--- src/rtl/image_filter.sv ---
// Streaming M x N convolution stage: programmable signed kernel, windowed MAC,
// plus an externally supplied partial sum, emitting P results per start.
module image_filter #(
    parameter int M          = 3,
    parameter int N          = 3,
    parameter int P          = 1,
    parameter int DATA_WIDTH = 8
) (
    input  logic                      clk,
    input  logic                      rst,
    input  logic                      start,
    input  logic [DATA_WIDTH-1:0]     kernel_in,
    input  logic [$clog2(M*N)-1:0]    kernel_addr,
    input  logic                      kernel_wen,
    input  logic [DATA_WIDTH-1:0]     pixel_in,
    input  logic                      pixel_valid,
    input  logic [2*DATA_WIDTH-1:0]   matrix_result,
    input  logic                      matrix_valid,
    output logic [2*DATA_WIDTH-1:0]   filter_out,
    output logic                      filter_valid,
    output logic                      filter_done,
    output logic [2:0]                fsm_state
);

    // Handshake: pixel_in/matrix_result are taken on any rising edge where
    // their valid is high in an accepting state; there is no ready/backpressure.

    localparam int              NUM   = M * N;
    localparam int              AW    = $clog2(NUM);
    localparam int              CW    = $clog2(P + 1);
    localparam logic [31:0]     NUM_U = 32'(NUM);
    localparam logic [AW-1:0]   LAST  = AW'(NUM - 1);
    localparam logic [CW-1:0]   P_CNT = CW'(P);
    localparam int              DW    = DATA_WIDTH;

    typedef enum logic [2:0] {
        S_IDLE     = 3'd0,
        S_LOAD     = 3'd1,
        S_MAC      = 3'd2,
        S_WAIT_EXT = 3'd3,
        S_EMIT     = 3'd4,
        S_DONE     = 3'd5
    } state_t;

    state_t state, state_next;

    logic signed [DW-1:0] kernel [NUM];
    logic signed [DW-1:0] window [NUM];
    logic [AW-1:0]        idx;
    logic [CW-1:0]        count;
    logic [2*DW-1:0]      acc;
    logic [2*DW-1:0]      ext_val;
    logic                 ext_flag;

    logic signed [2*DW-1:0] k_ext, w_ext, prod;
    logic                   idle_like;
    logic                   ext_accept;

    assign fsm_state  = state;
    assign idle_like  = (state == S_IDLE) || (state == S_DONE);
    assign ext_accept = (state == S_LOAD) || (state == S_MAC) || (state == S_WAIT_EXT);

    // Explicit sign extension keeps the product a full-width signed multiply.
    assign k_ext = {{DW{kernel[idx][DW-1]}}, kernel[idx]};
    assign w_ext = {{DW{window[idx][DW-1]}}, window[idx]};
    assign prod  = k_ext * w_ext;

    always_ff @(posedge clk) begin
        if (rst) state <= S_IDLE;
        else     state <= state_next;
    end

    always_comb begin
        state_next = state;
        case (state)
            S_IDLE, S_DONE: if (start) state_next = S_LOAD;
            S_LOAD:         if (pixel_valid && (idx == LAST)) state_next = S_MAC;
            S_MAC:          if (idx == LAST) state_next = S_WAIT_EXT;
            S_WAIT_EXT:     if (ext_flag) state_next = S_EMIT;
            S_EMIT:         state_next = (count == P_CNT) ? S_DONE : S_LOAD;
            default:        state_next = S_IDLE;
        endcase
    end

    always_ff @(posedge clk) begin
        if (rst) begin
            for (int i = 0; i < NUM; i++) begin
                kernel[i] <= '0;
                window[i] <= '0;
            end
            idx          <= '0;
            count        <= '0;
            acc          <= '0;
            ext_val      <= '0;
            ext_flag     <= 1'b0;
            filter_out   <= '0;
            filter_valid <= 1'b0;
            filter_done  <= 1'b0;
        end else begin
            filter_valid <= 1'b0;

            if (idle_like && kernel_wen && (32'(kernel_addr) < NUM_U))
                kernel[kernel_addr] <= kernel_in;

            // A later pulse overwrites an unconsumed one; consumption below wins.
            if (ext_accept && matrix_valid) begin
                ext_val  <= matrix_result;
                ext_flag <= 1'b1;
            end

            case (state)
                S_IDLE, S_DONE: begin
                    if (start) begin
                        count       <= '0;
                        idx         <= '0;
                        filter_done <= 1'b0;
                        ext_flag    <= 1'b0;
                    end
                end
                S_LOAD: begin
                    if (pixel_valid) begin
                        window[idx] <= pixel_in;
                        if (idx == LAST) begin
                            idx <= '0;
                            acc <= '0;
                        end else begin
                            idx <= idx + 1'b1;
                        end
                    end
                end
                S_MAC: begin
                    acc <= acc + prod;
                    idx <= (idx == LAST) ? '0 : idx + 1'b1;
                end
                S_WAIT_EXT: begin
                    if (ext_flag) begin
                        filter_out   <= acc + ext_val;
                        filter_valid <= 1'b1;
                        ext_flag     <= 1'b0;
                        count        <= count + 1'b1;
                    end
                end
                S_EMIT: begin
                    if (count == P_CNT) filter_done <= 1'b1;
                end
                default: ;
            endcase
        end
    end

endmodule

--- config.mk ---
export PLATFORM = ihp-sg13g2
export DESIGN_NAME = image_filter
export DESIGN_NICKNAME = d
export VERILOG_FILES = /design/src/rtl/image_filter.sv
export SDC_FILE = /design/constraint.sdc
export NUM_CORES = 1
export LEC_CHECK = 0
export BUFFER_PORTS_ARGS = -buffer_cell sg13g2_buf_2
export CAP_MARGIN = 20
export CORE_AREA = 18 18 392 321
export DETAILED_ROUTE_END_ITERATION = 7
export DIE_AREA = 0 0 410 339
export PLACE_DENSITY_LB_ADDON = 0.12
export SYNTH_ARGS = -nofsm -noshare
export SYNTH_HDL_FRONTEND = slang
export SYNTH_SLANG_ARGS = --single-unit
export TNS_END_PERCENT = 10
--- constraint.sdc ---
create_clock -name clk -period 4.4 [get_ports clk]
set_input_delay 0.22 -clock clk [delete_from_list [all_inputs] [get_ports clk]]
set_output_delay 0.22 -clock clk [all_outputs]
set_load 0.01 [all_outputs]
==> metrics.txt, run 1 <==
Overflow after GRT=0; classification of the worst setup path=reg2reg; Crit Path Max Fanout=8; Seq/Total Area, Yosys=0.386; DRT iter0 DRCs=slightly below 700; final cell count without fillers=2,438; CTS tree=done; Starting Density=0.299; cell type with the largest total area after synthesis=dfrbpq_1; initial antenna violation count=0; io pins=63; cells along the critical path=buf_8 -> buf_2 -> mux2_1 -> o21ai_1 -> or3_1 -> buf_1 -> a21oi_1 -> xnor2_1 -> xnor2_1 -> a21oi_1 -> o21ai_1 -> a221oi_1 -> nor4_2 -> xor2_1 -> xor2_1 -> o21ai_1 -> a221oi_1 -> a221oi_1 -> buf_1 -> a21oi_2 -> or4_1 -> nand4_1; die area=about 0.14 mm2; Critical Path RT=4550 ps; Least-Margin Pin Slew=858 ps; RR Endpoint=acc[15]; final net count=2,474; Tapcell Cnt=0; input/output buffers=62; clk sinks=263; Core Footprint=between 0.1 and 0.15 mm2; Crit path arrival time=4260 ps; HP Start=matrix_result[9]; dpl cells=2,371; share of the synthesized area in the top cell type=0.386; clock power share=0.382; commonest non-fill, non-tap cell in the layout=nand2_1; endpoints failing setup=0; crit share post-route=0.934; Cell Rows=79; area grow syn2layout=10.9%; cts bufs inserted=42; Netlist cell types=39; top cells by area, synth=dfrbpq_1 (39%), mux2_1 (8.2%), nand2_1 (7.7%), xnor2_1 (6.0%), o21ai_1 (4.8%); final hold slack=116 ps; sw frac=0.192; Yosys reg bits=263; Synth Instances=roughly 2,100; slowest CP cell=dfrbpq_1; hold depth=3; Slew HR=0.658; synthesized cell area=0.0334 mm2; Max Fclk=243 MHz; largest net degree at the start of global routing=9; status=completed; Die H=339 um; Power Internal=5140 uW; placed inst area=0.0346 mm2; WL Metal2=37,400 um; Final Critical Period=slightly above 4000 ps; routed wire length=76,600 um; sequential power share=0.522; Combinational Power Share=0.096; Avg Synthesized Cell Area=between 15 and 20 um2; clock root cell=buf_16; commonest non-fill, non-tap cells in the layout=nand2_1 (354), dfrbpq_1 (263), tiehi (263); # DRC=0; hold path endpoint=ext_val[9]; Metal3 wire len=38,000 um; max-fanout violation count=0; first-pass GRT wire length=approximately 110,000 um; dpl hpwl=61,100 um; count of final hold-check violations=0; DR pass1 iterations=4; Leak=between 4 and 5 uW; CP Capture Type=flop; via count=about 15,000; post-route ant nets=0; H-Tree Depth=3; final core area utilization=0.332; diodes inserted=0; total power=6370 uW; worst-case clock buffer depth=3; startpoint types=flop; Post-Layout Inst Area=0.0370 mm2; Die X=410 um; fin. max-slew vios=0; worst-skew pair later-pin latency=about 280 ps; cts hold-fix bufs=0; clock transition at the registers of the reported paths=30 ps; vias per cell=6.12; worst vdd ir=8.37 mV; Hold WC Path Type=in2reg; Yosys warning count=3; Worst Reg-to-Reg Cells=22; Final Wtd Congestion=0.464; Metal4 WL=1150 um; NetSw=roughly 1200 uW; fraction of layout cells with a size suffix above 1=0.0710; PD cells=172 mW/mm2; Worst Skew=12.6 ps; Crit path largest cell delay=320 ps; WL/cell=approximately 31 um; GR Util All Layers=0.0708; max-cap violations=0; r2r setup slk=290 ps; vias in the first global route=15,500
==> repair_timing <==
item	CTS	global route
resized for setup	0	4
hold endpoints to repair	0	0
setup buffers	5	12
setup endpoints to repair	2	7
pin swaps	2	6
==> flip-flops by register name, indices dropped and copies added (netlist names), 3 cells and up, named ones only <==
signal	cells
ext_val	16
fsm_state	3
idx	4
filter_out	16
window	128
acc	16
kernel	72
==> worst max-delay path, delay by kind of cell, from the launching register on <==
kind	cells	cell delay [ps]
compound gates	9	1390
xor+xnor	4	870
buf+inv	4	660
flops	1	320
mux	1	180
simple gates	4	580
==> metrics by stage <==
step                      setup TNS (ps)  setup WS (ps)
after detailed placement           -60.6          -60.6
after global placement             -12.2          -12.2
after floorplan                        0           1060
final                                  0            289
after global routing               -1.22          -1.22
after CTS                              0           13.6
==> synthesized netlist by cell type <==
cell,instances
inv_1,33
nor2b_1,82
or2_1,24
nor2_2,2
nor4_1,15
nand4_1,18
a21oi_2,8
buf_16,7
buf_4,20
a22oi_1,38
and2_1,30
a21oi_1,134
and4_1,5
nand3b_1,15
nor3_1,40
nor2b_2,4
o21ai_1,177
and3_1,10
mux2_2,1
nand2b_1,30
buf_8,13
a221oi_1,33
a21o_1,33
buf_1,185
nand2_1,355
xor2_1,39
nor4_2,4
nor2_1,94
tiehi,1
nand2_2,3
mux2_1,151
mux4_1,36
xnor2_1,139
buf_2,36
nand3_1,47
or3_1,8
nor3_2,7
or4_1,3
dfrbpq_1,263
==> layout make-up <==
cell class	count	area, um2
Fill cell	7276	74500
Multi-Input combinational cell	1585	17700
Sequential cell	263	12900
Clock buffer	49	2220
Timing Repair Buffer	244	2080
Tie cell	263	1910
Inverter	33	180
Clock inverter	1	5.44
==> how the worst max path moves through the flow <==
stage	to	cells after the start
floorplan	acc[15]	25
global placement	acc[15]	21
detailed placement	acc[15]	21
CTS	acc[15]	21
global route	acc[15]	21
finish	acc[15]	22
==> power groups by stage <==
| stage | sequential (uW) | clock [uW] | combinational, uW |
|---|---|---|---|
| after floorplan | 3330 | 0 | 495 |
| after global placement | 3350 | 0 | 599 |
| after detailed placement | 3350 | 0 | 603 |
| after CTS | 3320 | 2470 | 606 |
| after global routing | 3330 | 2560 | 679 |
| final | 3320 | 2440 | 612 |
==> cell families (layout without fill, tap and decap cells) <==
| family | after synthesis | after routing | share of synthesized area |
|---|---|---|---|
| AO/OA/AOI/OAI | 423 | 423 | 0.127 |
| XOR/XNOR | 178 | 178 | 0.0774 |
| buffers and inverters | 294 | 327 | 0.0828 |
| flip-flops | 263 | 263 | 0.386 |
| multiplexers | 188 | 188 | 0.124 |
| other | 1 | 263 | 0.000217 |
| AND/OR/NAND/NOR | 796 | 796 | 0.202 |
==> routing by layer <==
metal,track usage,vias to the layer above,share of wire
Metal5,0,-,0.00029
Metal4,0.000355,4,0.015
Metal3,0.131,215,0.50
Metal2,0.153,6867,0.49
Metal1,-,7836,-
Power figures use the tool's default switching activity.
==> inputs of run 2 (changes only) <==
Settings changed: ABC_AREA set to 1, CORE_AREA 18 18 392 321 to 18 18 383 314, DIE_AREA 0 0 410 339 to 0 0 401 332.
==> run 2 against run 1 <==
Against the previous run: largest cell class unchanged; highest routed layer is now Metal4; final area down 5.0%; critical path type unchanged; synthesized area fell by 4.8%; final cell count grew 9.4%.
==> metrics.txt, run 2 <==
clk sinks=263 (unchanged); Leak=4.63 uW (was 4.82 uW); share of the synthesized area in the top cell type=0.406 (was 0.386); RSZ-0062 raised after global routing=no; first-pass GRT wire length=110,000 um (was 114,000 um); worst-case clock buffer depth=3 (unchanged); Largest Register=window (unchanged); setup TNS=0 ps (unchanged); endpoints failing setup=0 (unchanged); WL/cell=27.2 um (was 31.4 um); vias in the first global route=15,700 (was 15,500); Netlist cell types=38 (was 39); max-cap violations=0 (unchanged); Worst Skew=8.58 ps (was 12.6 ps); Top FF cell, synth=dfrbpq_1 (unchanged); max-fanout violation count=0 (unchanged); CP dominant cell by count=nand2_2; clock transition at the registers of the reported paths=30 ps (about the same); Seq/Total Area, Yosys=0.406 (was 0.386); routed wire length=72,700 um (was 76,600 um); cell type with the largest total area after synthesis=dfrbpq_1 (unchanged); Tapcell Cnt=0 (unchanged); dpl hpwl=57,500 um (was 61,100 um); multi-input logic area=0.0154 mm2 (was 0.0177 mm2); area grow syn2layout=10.7% (was 10.9%); synthesized cell area=0.0318 mm2 (was 0.0334 mm2); Final Critical Period=3900 ps (was 4110 ps); DR pass1 iterations=5 (was 4); cts bufs inserted=42 (unchanged); top cells by area, synth=dfrbpq_1 (41%), nand2_1 (12%), o21ai_1 (8.3%), nand3_1 (4.2%), a21oi_1 (4.1%) (was dfrbpq_1 (39%), mux2_1 (8.2%), nand2_1 (7.7%), xnor2_1 (6.0%), o21ai_1 (4.8%)); Cell Rows=78 (was 79); Starting Density=0.296 (was 0.299); Least-Margin Pin Slew=769 ps (was 858 ps); Die X=401 um (was 410 um); Crit path largest cell delay=260 ps (was 320 ps); number of buffer and inverter stages on the critical path=4 (unchanged); Largest regs=window: 128 flops, kernel: 72 flops (unchanged); Final Wtd Congestion=0.463 (was 0.464); H-Tree Depth=3 (unchanged); Synth Instances=2,332 (was 2,143); worst-skew pair later-pin latency=280 ps (about the same); Die H=332 um (was 339 um); input/output buffers=62 (unchanged); Core Footprint=0.107 mm2 (was 0.112 mm2); PD cells=191 mW/mm2 (was 172 mW/mm2); max reg flops=128 (unchanged); GR Util All Layers=0.0712 (was 0.0708); Post-Layout Inst Area=0.0352 mm2 (was 0.0370 mm2); Yosys warning count=3 (unchanged); fill count=7,287 (was 7,276); Yosys reg bits=263 (unchanged); clock root cell=buf_16 (unchanged); status=completed (unchanged); io pins=63 (unchanged); startpoint types=flop (unchanged); Hold WC Path Type=in2reg (unchanged); final hold slack=135 ps (was 116 ps); CP Capture Type=flop (unchanged); # DRC=0 (unchanged); commonest non-fill, non-tap cells in the layout=nand2_1 (528), o21ai_1 (289), tiehi (263) (was nand2_1 (354), dfrbpq_1 (263), tiehi (263)); worst vdd ir=9.44 mV (was 8.37 mV); largest net degree at the start of global routing=9 (unchanged); CP top delay family=simple AND/OR/NAND/NOR gates (was compound AO/OA/AOI/OAI gates); fin. max-slew vios=0 (unchanged); top cells by count, synth=nand2_1 (529), o21ai_1 (289), dfrbpq_1 (263) (was nand2_1 (355), dfrbpq_1 (263), buf_1 (185)); die area=0.133 mm2 (was 0.139 mm2); Critical Path RT=4550 ps (about the same); commonest non-fill, non-tap cell in the layout=nand2_1 (unchanged); Crit Path Max Fanout=8 (unchanged); DRT iter0 DRCs=605 (was 689); fraction of layout cells with a size suffix above 1=0.100 (was 0.0710); Overflow after GRT=0 (unchanged); Crit path arrival time=4050 ps (was 4260 ps); slowest CP cell=dfrbpq_2 (was dfrbpq_1); placed inst area=0.0329 mm2 (was 0.0346 mm2); cts hold-fix bufs=0 (unchanged); vias per cell=5.60 (was 6.12); Max Fclk=257 MHz (was 243 MHz); initial antenna violation count=0 (unchanged); post-route ant nets=0 (unchanged); via count=14,900 (about the same); count leader, synth=nand2_1 (unchanged); diodes inserted=0 (unchanged); register area=0.0129 mm2 (about the same); crit share post-route=0.886 (was 0.934); CTS tree=done (unchanged); count of final hold-check violations=0 (unchanged); classification of the worst setup path=reg2reg (unchanged); Slew HR=0.693 (was 0.658); total power=6720 uW (was 6370 uW); Avg Synthesized Cell Area=13.6 um2 (was 15.6 um2); final net count=2,704 (was 2,474)
==> run 2: cell types whose count changed in the layout (fill, tap and decap cells not counted), sizes merged, moves of 77 or more <==
cell | before | now
nand3 | 47 | 147
mux2 | 152 | 0
o21ai | 177 | 289
xnor2 | 139 | 62
nand2 | 358 | 592
inv | 34 | 196
==> run 2: metal layers <==
layer / part of all wire / routed length, um / vias up / global-route usage
Metal1: - / - / 8010 / -
Metal2: 0.49 / 35700 / 6765 / 0.156
Metal3: 0.49 / 35900 / 155 / 0.131
Metal4: 0.014 / 1050 / 0 / 0
Metal5: 0 / 0 / - / 0
==> run 2: worst paths after layout <==
path,end,slack [ps],cells after the start,from
min,kernel[7][0],130,3,kernel_in[0]
max,acc[14],500,29,flop
min reg2reg,kernel[5][0],290,2,kernel[5][0]
max reg2reg,acc[14],500,29,flop
==> run 2: cells by family (layout without fill, tap and decap cells) <==
family          Yosys count  count (layout)  share of synthesized area
compound gates          468             468                      0.138
xor+xnor                129             129                     0.0589
buf+inv                 364             438                      0.108
flops                   263             263                      0.406
other cells               1             263                   0.000228
simple gates           1107            1107                      0.289
==> run 2: worst reg2reg max path, delay by kind of cell (launching register included) <==
| kind | cells | stage delay, ps |
|---|---|---|
| AOI/OAI and AO/OA | 3 | 430 |
| xor gates and xnor gates | 8 | 1230 |
| buffers and inverters | 4 | 520 |
| DFF | 1 | 260 |
| and+or+nand+nor | 14 | 1330 |
==> run 2: what timing repair did <==
item | CTS | global route
setup endpoints to repair | 0 | 4
setup buffers | 0 | 9
gates resized for setup | 0 | 5
==> run 2: final cells by class <==
cell class | instances | area share
Inverter | 195 | 0.0329
Timing Repair Buffer | 193 | 0.0441
Clock buffer | 49 | 0.0632
Multi-Input combinational cell | 1704 | 0.439
Clock inverter | 1 | 0.000155
Tie cell | 263 | 0.0543
Sequential cell | 263 | 0.366
==> run 2: where the power goes <==
part | switching (uW) | internal, uW
registers | 50.6 | 3370
clock network | 805 | 1620
logic | 588 | 277
total | 1440 | 5270
==> run 2: per-stage QoR <==
stage	worst slack [ps]	util	cells
after detailed placement	271	0.306	2609
after CTS	246	0.327	2659
after floorplan	1220	-	2594
final	503	0.327	2668
after global placement	341	0.306	2609
after global routing	3.90	0.327	2668
